## src/rtl/imem_loader_pkg.sv

```systemverilog
// Shared loader definitions: FSM state encoding and the default frame start byte.
package imem_loader_pkg;

    typedef enum logic [2:0] {
        IDLE = 3'd0,
        LEN0 = 3'd1,
        LEN1 = 3'd2,
        DATA = 3'd3,
        CSUM = 3'd4,
        DONE = 3'd5,
        ERR  = 3'd6
    } ldr_state_t;

    localparam logic [7:0] MAGIC_DEFAULT = 8'hA5;

endpackage

```

## src/rtl/imem_loader_word_assembler.sv

```systemverilog
// Packs payload bytes LSB-first into 32-bit words and keeps the running XOR checksum.
// Latency: word_vld/word_dat one cycle after the 4th byte; no backpressure (caller gates byte_vld).
module word_assembler (
    input  logic        clk,
    input  logic        rst,
    input  logic        clr,
    input  logic        byte_vld,
    input  logic [7:0]  byte_dat,
    output logic [1:0]  byte_idx,
    output logic        word_vld,
    output logic [31:0] word_dat,
    output logic [7:0]  csum
);

    logic [23:0] lanes;

    always_ff @(posedge clk or posedge rst) begin
        if (rst) begin
            byte_idx <= 2'd0;
            word_vld <= 1'b0;
            word_dat <= 32'd0;
            csum     <= 8'd0;
            lanes    <= 24'd0;
        end else begin
            word_vld <= byte_vld && (byte_idx == 2'd3);
            if (clr) begin
                byte_idx <= 2'd0;
                csum     <= 8'd0;
            end else if (byte_vld) begin
                csum     <= csum ^ byte_dat;
                byte_idx <= byte_idx + 2'd1;
                case (byte_idx)
                    2'd0:    lanes[7:0]   <= byte_dat;
                    2'd1:    lanes[15:8]  <= byte_dat;
                    2'd2:    lanes[23:16] <= byte_dat;
                    default: word_dat     <= {byte_dat, lanes};
                endcase
            end
        end
    end

endmodule

```

## src/rtl/imem_loader.sv

```systemverilog
// Boot loader: parses MAGIC/CNT/payload/CSUM frames into instruction_mem writes, holds core in reset until verified.
// Latency: write strobe one cycle after a word's 4th byte; rx_ready drops only once the image is done.
module imem_loader
    import imem_loader_pkg::*;
#(
    parameter int         N           = 32,
    parameter int         DEPTH_WORDS = 1024,
    parameter int         TIMEOUT     = 100000,
    parameter logic [7:0] MAGIC       = MAGIC_DEFAULT
) (
    input  logic         clk,
    input  logic         rst,
    input  logic         rx_valid,
    input  logic [7:0]   rx_data,
    output logic         rx_ready,
    output logic         imem_we,
    output logic [N-1:0] imem_addr,
    output logic [N-1:0] imem_wdata,
    output logic         core_rst,
    output logic         done,
    output logic         error
);

    localparam int TW = $clog2(TIMEOUT + 1);

    ldr_state_t    state, nxt;
    logic [7:0]    cnt_lo;
    logic [15:0]   cnt;
    logic [15:0]   word_idx;
    logic [TW-1:0] idle_cnt;
    logic [15:0]   len_full;
    logic          hs, active, is_magic, last_byte, timed_out;
    logic          asm_vld, asm_clr;
    logic [1:0]    byte_idx;
    logic [31:0]   asm_word;
    logic [7:0]    csum;

    assign hs        = rx_valid & rx_ready;
    assign is_magic  = (rx_data == MAGIC);
    assign active    = state inside {LEN0, LEN1, DATA, CSUM};
    assign len_full  = {rx_data, cnt_lo};
    assign asm_vld   = hs && (state == DATA);
    // A fresh frame (from IDLE or a recovery from ERR) restarts lane and checksum tracking.
    assign asm_clr   = hs && is_magic && (state == IDLE || state == ERR);
    assign last_byte = asm_vld && (byte_idx == 2'd3);
    assign timed_out = active && !hs && (idle_cnt == TW'(TIMEOUT - 1));

    always_comb begin
        nxt = state;
        case (state)
            IDLE: if (hs && is_magic) nxt = LEN0;
            LEN0: if (hs) nxt = LEN1;
            LEN1: if (hs) begin
                if (17'(len_full) > 17'(DEPTH_WORDS)) nxt = ERR;
                else if (len_full == 16'd0)          nxt = CSUM;
                else                                 nxt = DATA;
            end
            DATA: if (last_byte && (word_idx + 16'd1 == cnt)) nxt = CSUM;
            CSUM: if (hs) nxt = (rx_data == csum) ? DONE : ERR;
            DONE: nxt = DONE;
            ERR:  if (hs && is_magic) nxt = LEN0;
            default: nxt = IDLE;
        endcase
        if (timed_out) nxt = ERR;
    end

    always_ff @(posedge clk or posedge rst) begin
        if (rst) begin
            state     <= IDLE;
            rx_ready  <= 1'b0;
            core_rst  <= 1'b1;
            done      <= 1'b0;
            error     <= 1'b0;
            cnt_lo    <= 8'd0;
            cnt       <= 16'd0;
            word_idx  <= 16'd0;
            idle_cnt  <= '0;
            imem_addr <= '0;
        end else begin
            state    <= nxt;
            rx_ready <= (nxt != DONE);
            core_rst <= (nxt != DONE);
            done     <= (nxt == DONE);
            error    <= (nxt == ERR);
            if (hs && state == LEN0) cnt_lo <= rx_data;
            if (hs && state == LEN1) begin
                cnt      <= len_full;
                word_idx <= 16'd0;
            end
            if (last_byte) begin
                imem_addr <= N'(word_idx) << 2;
                word_idx  <= word_idx + 16'd1;
            end
            if (active && !hs && nxt != ERR) idle_cnt <= idle_cnt + 1'b1;
            else                             idle_cnt <= '0;
        end
    end

    word_assembler u_asm (
        .clk      (clk),
        .rst      (rst),
        .clr      (asm_clr),
        .byte_vld (asm_vld),
        .byte_dat (rx_data),
        .byte_idx (byte_idx),
        .word_vld (imem_we),
        .word_dat (asm_word),
        .csum     (csum)
    );

    assign imem_wdata = N'(asm_word);

endmodule
```

## config.mk

```make
export PLATFORM = asap7
export DESIGN_NAME = imem_loader
export DESIGN_NICKNAME = d
export VERILOG_FILES = /design/src/rtl/imem_loader_pkg.sv /design/src/rtl/imem_loader_word_assembler.sv /design/src/rtl/imem_loader.sv
export SDC_FILE = /design/constraint.sdc
export NUM_CORES = 1
export LEC_CHECK = 0
export ABC_AREA = 1
export BUFFER_PORTS_ARGS = -buffer_cell BUFx2_ASAP7_75t_R
export CAP_MARGIN = 25
export CORE_UTILIZATION = 30
export CORNER = WC
export CTS_BUF_LIST = BUFx4_ASAP7_75t_R
export DETAILED_ROUTE_END_ITERATION = 8
export PLACE_DENSITY_LB_ADDON = 0.1
export SYNTH_ARGS = -nofsm -noshare
export SYNTH_HDL_FRONTEND = slang
export SYNTH_SLANG_ARGS = --single-unit
```

## constraint.sdc

```tcl
# times in ps, capacitances in fF
create_clock -name clk -period 1000 [get_ports clk]
set_clock_uncertainty 15 [all_clocks]
set_input_delay 0 -clock clk [delete_from_list [all_inputs] [get_ports clk]]
set_output_delay 0 -clock clk [all_outputs]
set_load 0.5 [all_outputs]
```

## Word-level counts from Yosys, hierarchy flattened

Index checks and enable logic that the tools add are counted.

- Logic and storage cells: 83
- Input bits: 11
- Flip-flop bits (word level): 147

- Reduce and logical (&&, ||, !) cells: 24
- $add $sub $neg: 3
- $lt $le $gt $ge: 1
- Bitwise operators: 4
- Multiplexer cells: 17
- Eq/ne operators: 17

Operators with widths:

| cell | number |
|---|---|
| 16-bit two-way mux | 2 |
| 3-bit two-way mux | 8 |
| 3-bit one-hot mux with 6 select lines | 1 |
| 17-bit by 1-bit adder with 17-bit output (second input constant) | 1 |
| 17-bit equality test (second input constant) | 1 |
| 17-bit two-way mux | 1 |
| 16-bit by 1-bit adder with 16-bit output (second input constant) | 1 |
| 16-bit equality test | 1 |
| 16-bit by 11-bit greater-than comparator with 1-bit output (second input constant) | 1 |
| 16-bit zero test | 1 |
| 8-bit two-way mux | 2 |
| 3-bit equality test (second input constant) | 5 |
| 3-bit AND reduction | 4 |
| 1-bit logical AND | 10 |
| 8-bit equality test | 1 |
| 8-bit equality test (second input constant) | 1 |
| 8-bit XOR | 1 |
| 3-bit by 2-bit equality test with 1-bit output (second input constant) | 2 |
| 2-bit two-way mux | 3 |
| 3-bit inequality test (second input constant) | 2 |
| 2-bit equality test (second input constant) | 2 |
| 2-bit nonzero test | 2 |
| 4-bit nonzero test | 1 |
| 3-bit by 1-bit equality test with 1-bit output (second input constant) | 1 |
| other kinds (10) | 11 |

## Depth between registers and ports, before layout

Gate-level depths: netlist of run 1.

- Depth in word-level cells: 10
- Gate-level depth with buffers: 15
- Gate-level depth less buffers: 15

## Modules after synthesis

A second synthesis of run 1 with hierarchy kept.

- Cell total of the unflattened synthesis: 873
- Area, all modules: 124.688 µm²

By module, submodules not included:

| module | cells each | area each (µm²) | seq. area each (µm²) | instances |
|---|---|---|---|---|
| imem_loader | 577 | 77.595 | 30.326 | 1 |
| word_assembler | 296 | 47.093 | 25.398 | 1 |

## Worst setup path before layout of run 1

OpenSTA, ideal clock, no wires.

- Path kind: register to register
- Start point: reg word_idx[0]
- End point: reg idle_cnt[11]
- Required time: 971.7 ps
- Arrival: 599.8 ps
- Path buffers: 1
- Cell stages (with the launch flop): 14
- Setup slack: 371.9 ps
- Cells stage by stage: DFFASRHQNx1 NOR2x2 NAND2x2 NOR2x2 XOR2x1 XNOR2x2 NOR2x2 NAND2x2 NOR2x1 NAND2x1 AOI21x1 OAI21x1 BUFx12f NOR2x2

- Longest elaborated chain between the ends: 9

RTL lines:

| item | line | RTL |
|---|---|---|
| from (decl) | imem_loader.sv:29 | `logic [15:0] word_idx;` |
| from (signal assigned) | imem_loader.sv:92 | `word_idx <= word_idx + 16'd1;` |
| 16-bit by 1-bit adder with 16-bit output | imem_loader.sv:58 | `DATA: if (last_byte && (word_idx + 16'd1 == cnt)) nxt = CSUM;` |
| 16-bit equality test | imem_loader.sv:58 |  |
| 1-bit logical AND | imem_loader.sv:58 |  |
| 3-bit two-way mux | imem_loader.sv:58 |  |
| 3-bit one-hot mux with 6 select lines | imem_loader.sv:50 | `case (state)` |
| 3-bit two-way mux | imem_loader.sv:64 | `if (timed_out) nxt = ERR;` |
| 3-bit inequality test | imem_loader.sv:94 | `if (active && !hs && nxt != ERR) idle_cnt <= idle_cnt + 1'b1;` |
| 1-bit logical AND | imem_loader.sv:94 |  |
| 17-bit two-way mux | imem_loader.sv:94 |  |
| to (signal assigned) | imem_loader.sv:94 |  |
| to (decl) | imem_loader.sv:30 | `logic [TW-1:0] idle_cnt;` |

No other way between the ends.
A chain may end at the register's enable or synchronous reset.

## Worst setup path after layout of run 1

- Start point: reg state[1]
- End point: reg word_idx[11]

- Longest elaborated chain between the ends: 4
- Elaborated cells on any way between the ends: 7

RTL lines:

| item | line | RTL |
|---|---|---|
| from (decl) | imem_loader.sv:26 | `ldr_state_t state, nxt;` |
| from (signal assigned) | imem_loader.sv:80 | `state <= nxt;` |
| 3-bit by 2-bit equality test with 1-bit output | imem_loader.sv:42 | `assign asm_vld = hs && (state == DATA);` |
| 1-bit logical AND | imem_loader.sv:42 |  |
| 1-bit logical AND | imem_loader.sv:45 | `assign last_byte = asm_vld && (byte_idx == 2'd3);` |
| 16-bit two-way mux or 2-bit nonzero test (tied branches) | - |  |

Parallel ways exist; a longest one is shown, timed or not.

==> results of run 1 <==
timing repair:
action                                  CTS  global route
hold endpoints to repair                118             3
endpoints found under the setup margin    0             0
hold buffers                             37             2
synth_stat cells:
cell,n,area [um^2]
NAND2x1,43,3.762
XOR2x2,20,3.208
AND2x4,1,0.1458
AND3x2,1,0.1021
TIEHIx1,1,0.04374
AOI21x1,18,2.100
OR2x2,1,0.08748
BUFx6f,2,0.2916
OA21x2,2,0.2041
AND5x1,2,0.2333
NAND2x2,7,1.021
NOR2x1,144,12.60
AOI211x1,1,0.1750
OR3x1,5,0.4374
AND3x1,14,1.225
NAND3x2,1,0.2916
NOR3x1,8,1.283
OAI22x1,3,0.4374
OAI21x1,10,1.166
INVx2,2,0.1166
AND4x1,8,0.8165
OR4x1,1,0.1021
AND2x2,17,1.487
INVx1,148,6.474
XNOR2x2,13,2.085
BUFx2,59,4.301
AO32x1,18,2.100
NOR2x2,20,2.916
AO21x1,106,9.273
XOR2x1,3,0.5249
TIELOx1,1,0.04374
DFFASRHQNx1,147,55.72
BUFx12f,1,0.2624
NAND3x1,8,1.283
worst max-delay path, stage by stage, from the launching register on:
cell         delay (ps)
DFFASRHQNx1         111
INVx1                31
NAND2x1              28
NOR2x1               56
AND2x2               78
NAND2x2              41
BUFx6f               94
NAND2x1              63
INVx1                85
AO32x1               56
state kept, by name (all words and copies together), names as in the netlist:
| name | cells |
|---|---|
| cnt_lo | 8 |
| core_rst | 1 |
| u_asm.lanes | 24 |
| u_asm.word_dat | 32 |
| imem_addr | 16 |
| u_asm.byte_idx | 2 |
| state | 3 |
| done | 1 |
| u_asm.csum | 8 |
| error | 1 |
| cnt | 16 |
| rx_ready | 1 |
| word_idx | 16 |
| u_asm.word_vld | 1 |
| idle_cnt | 17 |
cell type report:
class / count / area, um^2
Tie cell: 163 / 7.130
Clock buffer: 17 / 1.735
Tap cell: 144 / 4.199
Clock inverter: 15 / 1.137
Timing Repair Buffer: 109 / 8.150
Fill cell: 1928 / 248.3
Multi-Input combinational cell: 475 / 49.06
Sequential cell: 147 / 55.72
Inverter: 150 / 6.634
report_power, final:
group	switching, mW	leakage (nW)	internal, mW
clock network	0.0526	45.0	0.0288
registers	0.0229	327	0.157
logic	0.0605	861	0.0632
layer usage:
layer  part of all wire (%)  vias to the layer above
M1                        -                     2848
M2                       47                     4222
M3                       46                      219
M4                      4.9                       59
M5                      1.8                        0
M6                        0                        0
M7                        0                        -
cell families after synthesis:
family / Yosys count
and+or+nand+nor: 281
buffers and inverters: 212
xor gates and xnor gates: 36
AOI/OAI and AO/OA: 158
other: 2
DFF: 147
worst min path at each step:
stage	slack, ps	cells after the start	from	to
3_5_place_dp	47	2	rx_data[1]	u_asm.lanes[9]$_DFFE_PP0P_
4_1_cts	2	5	rx_data[1]	u_asm.lanes[1]$_DFFE_PP0P_
2_1_floorplan	-4	1	rx_data[3]	u_asm.lanes[11]$_DFFE_PP0P_
5_1_grt	1	6	rx_data[7]	u_asm.csum[7]$_DFFE_PP0P_
3_3_place_gp	46	2	rx_data[1]	u_asm.lanes[9]$_DFFE_PP0P_
6_report	9	6	rx_data[7]	u_asm.csum[7]$_DFFE_PP0P_
metrics by stage:
| step | util, % | setup WS, ps |
|---|---|---|
| after floorplan | - | 91.86 |
| after global placement | 33.49 | 312.1 |
| after detailed placement | 33.49 | 295.4 |
| after CTS | 34.97 | 291.1 |
| after global routing | 35.01 | 262.1 |
| final | 35.01 | 301.2 |
placed cells by master, fill, tap and decap left out, types with 10 or more instances in the layout:
master / synthesis / final
AND3x1: 14 / 14
XOR2x2: 20 / 20
DFFASRHQNx1: 147 / 147
NOR2x2: 20 / 20
NAND2x1: 43 / 43
AOI21x1: 18 / 18
INVx1: 148 / 147
OAI21x1: 10 / 10
BUFx4: 0 / 17
AO21x1: 106 / 106
TIEHIx1: 1 / 147
XNOR2x2: 13 / 13
BUFx2: 59 / 105
TIELOx1: 1 / 16
AND2x2: 17 / 17
NOR2x1: 144 / 144
AO32x1: 18 / 18
==> results.yml, run 1 <==
floorplan:
  core_um2: 382.1
  die_area_um2: 470.5
  io_pins: 80
  core.rowCount: 72
  fp.dieH_um: 21.69
  die_w_um: 21.69
  start_util_pct: 30.44
critical_path:
  cp-start-kind: "flop"
  regToRegSetupSlack_ps: 301
  startpoint: "state[1]$_DFF_PP0_"
  arrival_ps: 767
  r2r_start: "state[1]$_DFF_PP0_"
  rr_worst_depth: 9
  endpoint_kind: "flop"
  critPathRequiredTime_ps: 1068
  critPathCapture: "word_idx[11]$_DFFE_PP0P_"
  rr_endpoint: "word_idx[11]$_DFFE_PP0P_"
  cp_max_fo: 76
  crit_type: "flop to flop"
placement:
  dp_hpwl_mm: 1.674
  placed_cells: 1149
  placed_cell_area_um2: 128.0
  place.port_buffers: 63
  finalWeightedCongestion: 0.5409
grt:
  use_m3_pct: 11.64
  grt_use_total_pct: 6.366
  grt_max_degree: 77
  m4_usage_pct: 2.053
  grt_pass1_wl_mm: 3.747
  overflow: 0
  gr-usage-m2_pct: 16.30
  grt_pass1_vias: 6662
  grt_busiest_layer: "M2"
clock_network:
  path_clk_slew_ps: 36
  htreeDepth: 4
  cts_buffers: 17
  cts_setup_buffers: 0
  cts_tree: "built"
  cts_root_buf: "BUFx4"
  clk_path_buf_depth: 2
  clk_latency_ps: 115
  clock_sinks: 147
detailed_routing:
  m2Wirelength_mm: 1.140
  drt_iter0_drc: 116
  drc: 0
  dr_total_vias: 7348
  via_per_inst: 6.023
  ant_nets: 0
  firstDrtPassIters: 3
  routed_wl_mm: 2.432
  wl_m3_mm: 1.127
  wl_m4_um: 120
  wl_per_cell_um: 1.993
pwr:
  max-vdd-ir-drop_v: 0.0008941
  p_leak_nw: 1233
  powerDensity_nw_per_um2: 2887
  power_mw: 0.3863
run_status:
  status: "complete, no violations"
yosys:
  synth_simple_gate_area_share_pct: 23.89
  synthXorXnorAreaFrac_pct: 5.001
  avgSynthCellArea_um2: 0.1391
  netlist-cell-type-count: 34
  netlist_area_um2: 116.3
  synth_fa_ha_area_share_pct: 0
  synth_compound_area_share_pct: 13.29
  yosys_register_bits: 147
  yosys_warnings: 1
  yosysSeqAreaShare_pct: 47.91
  synth_comb_area_leader: "simple AND/OR/NAND/NOR gates"
  syn_inst: 836
finish:
  instances_no_fill: 1220
  n_antenna_cell: 0
  final_nets: 1074
  syn_to_final_growth_pct: 15.00
  post-route-cell-area_um2: 133.8
  drive_gt1_share_pct: 21.10
timing:
  max_slew_margin_pct: 29.31
  whs_ps: 9.476
  setup_violations: 0
  tns_ps: 0
  period_share_pct: 69.88
  tightest_slew_ps: 226.2
  finalCriticalPeriod_ps: 698.8
  fmax_mhz: 1431
  final_hold_viol_count: 0
  slew_violations: 0
  rsz0062_at_grt: "no"
hold_path:
  hold_class: "input port to flop"
job:
  maxCapViolCount: 0
No activity file was read; power rests on OpenSTA's default activity.
==> run 2, diff against run 1 <==
==> constraint.sdc (replaced) <==
# times in ps, capacitances in fF
create_clock -name clk -period 660 [get_ports clk]
set_clock_uncertainty 15 [all_clocks]
set_input_delay 0 -clock clk [delete_from_list [all_inputs] [get_ports clk]]
set_output_delay 0 -clock clk [all_outputs]
set_load 0.5 [all_outputs]
==> run 2 against run 1 <==
  * Utilization up 0.60 points
  * Via count grew 0.59%
  * Wire length is essentially flat
  * Cell count is 1.3% higher
  * Critical path depth grew 5
  * Clock power up 63%
  * Hold slack got worse by 3.2 ps
  * Critical path type unchanged
  * Largest cell class unchanged
==> results.yml, run 2 (same netlist as run 1, synthesis figures left out) <==
timing:
  finalCriticalPeriod_ps: 624.2
  fmax_mhz: 1602
  final_hold_viol_count: 0
  tns_ps: 0
  setup_violations: 0
  max_slew_margin_pct: 31.48
  tightest_slew_ps: 219.3
  period_share_pct: 94.57
  rsz0062_at_grt: "no"
  slew_violations: 0
pwr:
  swShare_pct: 35.35
  power.internal_mw: 0.3867
  max-vdd-ir-drop_v: 0.001429
  clockPowerShare_pct: 22.1
  combPwrFrac_pct: 33.4
  power_frac_seq_pct: 44.5
  powerDensity_nw_per_um2: 4411
  p_leak_nw: 1265
  netSwitchingPower_mw: 0.2121
clock_network:
  cts_root_buf: "BUFx4"
  cts_tree: "built"
  path_clk_slew_ps: 40
  clk_path_buf_depth: 2
  cts_buffers: 17
  clk_latency_ps: 116
  htreeDepth: 4
  clock_sinks: 147
finish:
  largest_reg_flops: 32
  drive_gt1_share_pct: 22.25
  nFillCells: 1988
  top_regs: "u_asm.word_dat: 32 flops, u_asm.lanes: 24 flops, idle_cnt: 17 flops"
  mostFrequentLayoutCells: "147 x INVx1, 147 x DFFASRHQNx1, 147 x TIEHIx1, 144 x NOR2x1, 120 x BUFx2"
  syn_to_final_growth_pct: 16.96
  seqCellArea_um2: 55.72
  utilization_pct: 35.60
  n_antenna_cell: 0
  final_nets: 1090
  multiInputGateArea_um2: 49.06
  top_register: "u_asm.word_dat"
critical_path:
  cp_cell_sequence: "NOR2x1 > NAND2x2 > NOR2x1 > AND2x2 > INVx1 > AOI21x1 > NOR2x1 > NAND3x1 > NOR2x1 > NAND2x1 > AOI21x1 > OAI21x1 > BUFx6f > NOR2x1"
  crit_buf_inv: 2
  cp_max_fo: 17
  crit_top_cell: "NOR2x1"
  critPathRequiredTime_ps: 726
  cp_top_family: "simple AND/OR/NAND/NOR gates"
  arrival_ps: 690
  endpoint_kind: "flop"
  crit_type: "flop to flop"
  crit_path_top_delay_cell: "DFFASRHQNx1"
  cp-start-kind: "flop"
  slowest_delay_ps: 127
floorplan:
  fp.dieH_um: 21.69
  start_util_pct: 30.44
  io_pins: 80
  core.rowCount: 72
  die_w_um: 21.69
  die_area_um2: 470.5
  core_um2: 382.1
hold_path:
  hold_class: "input port to flop"
detailed_routing:
  wl_per_cell_um: 1.968
  dr_total_vias: 7391
  ant_nets: 0
  firstDrtPassIters: 3
  via_per_inst: 5.980
  drt_iter0_drc: 125
  wl_m3_mm: 1.162
  routed_wl_mm: 2.433
  drc: 0
  m2Wirelength_mm: 1.105
  wl_m4_um: 109
run_status:
  status: "complete, no violations"
grt:
  grt_pass1_vias: 7075
  grt_pass1_wl_mm: 3.801
  overflow: 0
  grt_max_degree: 81
  grt_use_total_pct: 6.457
job:
  maxCapViolCount: 0
placement:
  place.port_buffers: 63
  finalWeightedCongestion: 0.5315
  dp_hpwl_mm: 1.655
-- run 2: cell count changes in the layout (fill, tap and decap cells not counted) --
| cell | before | now |
|---|---|---|
| BUFx2 | 105 | 120 |
| INVx3 | 5 | 1 |
| BUFx6f | 1 | 4 |
| BUFx3 | 2 | 0 |
| CKINVDCx5p33 | 0 | 2 |
| INVx2 | 7 | 5 |
| INVx6 | 0 | 2 |
| BUFx4 | 17 | 18 |
| CKINVDCx6p67 | 0 | 1 |
-- run 2: worst register-to-register path, stage delays in order (launching register included) --
cell and delay (ps):
DFFASRHQNx1 127, NOR2x1 53, NAND2x2 43, NOR2x1 32, AND2x2 41, INVx1 22, AOI21x1 20, NOR2x1 29
NAND3x1 22, NOR2x1 21, NAND2x1 23, AOI21x1 33, OAI21x1 23, BUFx6f 52, NOR2x1 34
-- run 2: routing by layer --
| metal | GRT usage, % | vias to the layer above | part of all wire [%] |
|---|---|---|---|
| M3 | 12.64 | 222 | 48 |
| M7 | 0 | - | 0 |
| M2 | 15.56 | 4218 | 45 |
| M5 | 1.701 | 0 | 2.3 |
| M1 | - | 2881 | - |
| M6 | 0 | 0 | 0 |
| M4 | 1.711 | 70 | 4.5 |
-- run 2: cell type report --
class	instances	share of cell area, %
timing repair buffer	125	6.987
clock inverter	14	1.415
sequential	147	40.96
tap	144	3.086
clock buffer	18	1.350
inverter	150	4.898
multi-input combinational	475	36.06
tie	163	5.241
-- run 2: metrics by stage --
step / instance area, um^2 / hold slack, ps / setup slack [ps] / power (mW) / cells
6_report: 136.0 / 6.288 / 35.82 / 0.6000 / 1236
5_1_grt: 136.0 / 1.512 / 2.445 / 0.6282 / 1236
4_1_cts: 135.6 / 1.408 / 21.89 / 0.6052 / 1231
3_5_place_dp: 129.0 / 37.39 / 32.14 / 0.4634 / 1161
3_3_place_gp: 129.0 / 38.15 / 38.70 / 0.4634 / 1161
2_1_floorplan: 123.4 / -4.404 / 31.91 / 0.4202 / 997
-- run 2: final timing paths --
path                                       endpoint                     start  depth (start not counted)  slack [ps]
max in group asynchronous        core_rst$_DFF_PP1_                       rst                          7         489
min in group asynchronous       cnt[15]$_DFFE_PP0P_                       rst                          7          23
hold / removal                cnt_lo[7]$_DFFE_PP0P_                rx_data[7]                          6           6
setup / recovery             idle_cnt[16]$_DFF_PP0_   word_idx[7]$_DFFE_PP0P_                         14          36
setup reg to reg             idle_cnt[16]$_DFF_PP0_   word_idx[7]$_DFFE_PP0P_                         14          36
hold reg to reg            imem_addr[2]$_DFFE_PP0P_  imem_addr[2]$_DFFE_PP0P_                          1          70
-- run 2: power groups by stage --
| stage | clock [mW] | sequential [mW] | combinational [mW] |
|---|---|---|---|
| after floorplan | 0 | 0.272 | 0.149 |
| after global placement | 0 | 0.275 | 0.189 |
| after detailed placement | 0 | 0.275 | 0.189 |
| after CTS | 0.137 | 0.270 | 0.199 |
| after global routing | 0.144 | 0.270 | 0.214 |
| final | 0.133 | 0.267 | 0.200 |
-- run 2: timing repair --
item                                    in CTS  in global routing
hold buffers                                38                  2
endpoints found under the setup margin       0                  3
setup buffers                                0                  3
endpoints found under the hold margin      138                  4
==> run 3, diff against run 2 <==
==> constraint.sdc (replaced) <==
# times in ps, capacitances in fF
create_clock -name clk -period 810 [get_ports clk]
set_clock_uncertainty 15 [all_clocks]
set_input_delay 0 -clock clk [delete_from_list [all_inputs] [get_ports clk]]
set_output_delay 0 -clock clk [all_outputs]
set_load 0.5 [all_outputs]
==> run 3 against run 2 <==
  * Combinational power fell by 23%
  * Sequential cell count unchanged
  * First-iteration DRC count is 22% higher
  * Worst setup slack better by 83 ps
  * Sequential power down 17%
  * Utilization is 0.52 points lower
  * Largest cell class unchanged
  * Largest power group unchanged
==> results.yml, run 3 (same netlist as run 1, synthesis figures left out) <==
run_status:
  status: "complete, no violations"
critical_path:
  cp-start-kind: "flop"
  critPathRequiredTime_ps: 874
  crit_type: "flop to flop"
  arrival_ps: 756
  endpoint_kind: "flop"
  cp_max_fo: 17
finish:
  syn_to_final_growth_pct: 15.27
  drive_gt1_share_pct: 21.32
  nFillCells: 1924
  seqCellArea_um2: 55.72
  top_regs: "u_asm.word_dat: 32 flops, u_asm.lanes: 24 flops, idle_cnt: 17 flops"
  multiInputGateArea_um2: 49.06
  n_antenna_cell: 0
  final_nets: 1077
  largest_reg_flops: 32
  mostFrequentLayoutCells: "147 x INVx1, 147 x DFFASRHQNx1, 147 x TIEHIx1, 144 x NOR2x1, 107 x BUFx2"
  top_register: "u_asm.word_dat"
floorplan:
  io_pins: 80
  core_um2: 382.1
  core.rowCount: 72
  die_w_um: 21.69
  start_util_pct: 30.44
  die_area_um2: 470.5
  fp.dieH_um: 21.69
clock_network:
  htreeDepth: 4
  hold_buffers: 39
  cts_root_buf: "BUFx4"
  clk_latency_ps: 116
  path_clk_slew_ps: 40
  clk_path_buf_depth: 2
  clock_sinks: 147
  cts_setup_buffers: 0
  cts_tree: "built"
  cts_buffers: 17
grt:
  grt_use_total_pct: 6.466
  overflow: 0
  grt_pass1_wl_mm: 3.795
  grt_pass1_vias: 6785
  grt_max_degree: 80
detailed_routing:
  drc: 0
  firstDrtPassIters: 4
  ant_nets: 0
  routed_wl_mm: 2.457
  drt_iter0_drc: 153
  wl_per_cell_um: 2.009
  via_per_inst: 6.011
  dr_total_vias: 7351
pwr:
  swShare_pct: 35.16
  clockPowerShare_pct: 21.4
  powerDensity_nw_per_um2: 3571
  combPwrFrac_pct: 32.1
  netSwitchingPower_mw: 0.1683
  p_leak_nw: 1239
  power_mw: 0.4788
  power_frac_seq_pct: 46.5
  power.internal_mw: 0.3092
  max-vdd-ir-drop_v: 0.001168
job:
  maxCapViolCount: 0
timing:
  period_share_pct: 85.32
  tightest_slew_ps: 252.2
  max_slew_margin_pct: 21.19
  setup_violations: 0
  slew_violations: 0
  fmax_mhz: 1447
  tns_ps: 0
  final_hold_viol_count: 0
  rsz0062_at_grt: "no"
  finalCriticalPeriod_ps: 691.1
placement:
  dp_hpwl_mm: 1.636
  place.port_buffers: 63
  finalWeightedCongestion: 0.5357
hold_path:
  hold_class: "input port to flop"
-- run 3: stage by stage --
step | instances | util (%) | hold slack (ps) | cell area (um^2) | worst slack [ps]
after CTS | 1222 | 35.07 | 0.4009 | 134.0 | 113.9
after detailed placement | 1151 | 33.53 | 47.39 | 128.1 | 121.8
after floorplan | 997 | - | -4.404 | 123.4 | 181.9
final | 1223 | 35.09 | 2.351 | 134.1 | 118.9
after global routing | 1223 | 35.09 | 2.497 | 134.1 | 74.85
after global placement | 1151 | 33.53 | 46.87 | 128.1 | 126.7
-- run 3: routing by layer --
layer  track usage (%)  wire, um  part of all wire, %
M2               16.05      1126                   46
M3               12.23      1168                   48
M4               2.273       121                  4.9
M5               1.176        40                  1.6
M6                   0         0                    0
M7                   0         0                    0
-- run 3: power by group through the flow --
| stage | Sequential, mW | Clock [mW] | Combinational (mW) |
|---|---|---|---|
| after CTS | 0.223 | 0.106 | 0.156 |
| after detailed placement | 0.227 | 0 | 0.149 |
| after global placement | 0.227 | 0 | 0.149 |
| after floorplan | 0.221 | 0 | 0.121 |
| after global routing | 0.225 | 0.111 | 0.166 |
| final | 0.222 | 0.103 | 0.154 |
-- run 3: path summary, 6_finish.rpt --
check / to / slack (ps) / from / cells after the start
max in group asynchronous: u_asm.word_dat[16]$_DFFE_PP0P_ / 589 / rst / 9
setup reg to reg: idle_cnt[4]$_DFF_PP0_ / 119 / state[1]$_DFF_PP0_ / 14
hold / removal: error$_DFF_PP0_ / 2 / rx_valid / 7
hold reg to reg: imem_addr[2]$_DFFE_PP0P_ / 71 / imem_addr[2]$_DFFE_PP0P_ / 1
setup / recovery: idle_cnt[4]$_DFF_PP0_ / 119 / state[1]$_DFF_PP0_ / 14
min in group asynchronous: core_rst$_DFF_PP1_ / 25 / rst / 8
-- run 3: final cells by class --
cell class              count  area share, %
tie cells                 163          5.318
multi-input cells         475          36.59
clock buffers              18          1.370
clock inverters            14         0.8264
well taps                 144          3.132
flip-flops and latches    147          41.56
inverters                 150          4.970
repair buffers            112          6.231
-- run 3: worst max-delay path, stage by stage (launching register included) --
cell and delay, ps:
DFFASRHQNx1 112, INVx1 30, NAND2x1 28, NOR2x1 55, AND2x2 57, NAND2x2 55
NOR2x1 39, NAND3x1 28, NOR2x1 22, NAND2x1 22, NOR3x1 23, AOI21x1 35
OAI21x1 19, BUFx3 75, NOR2x1 30
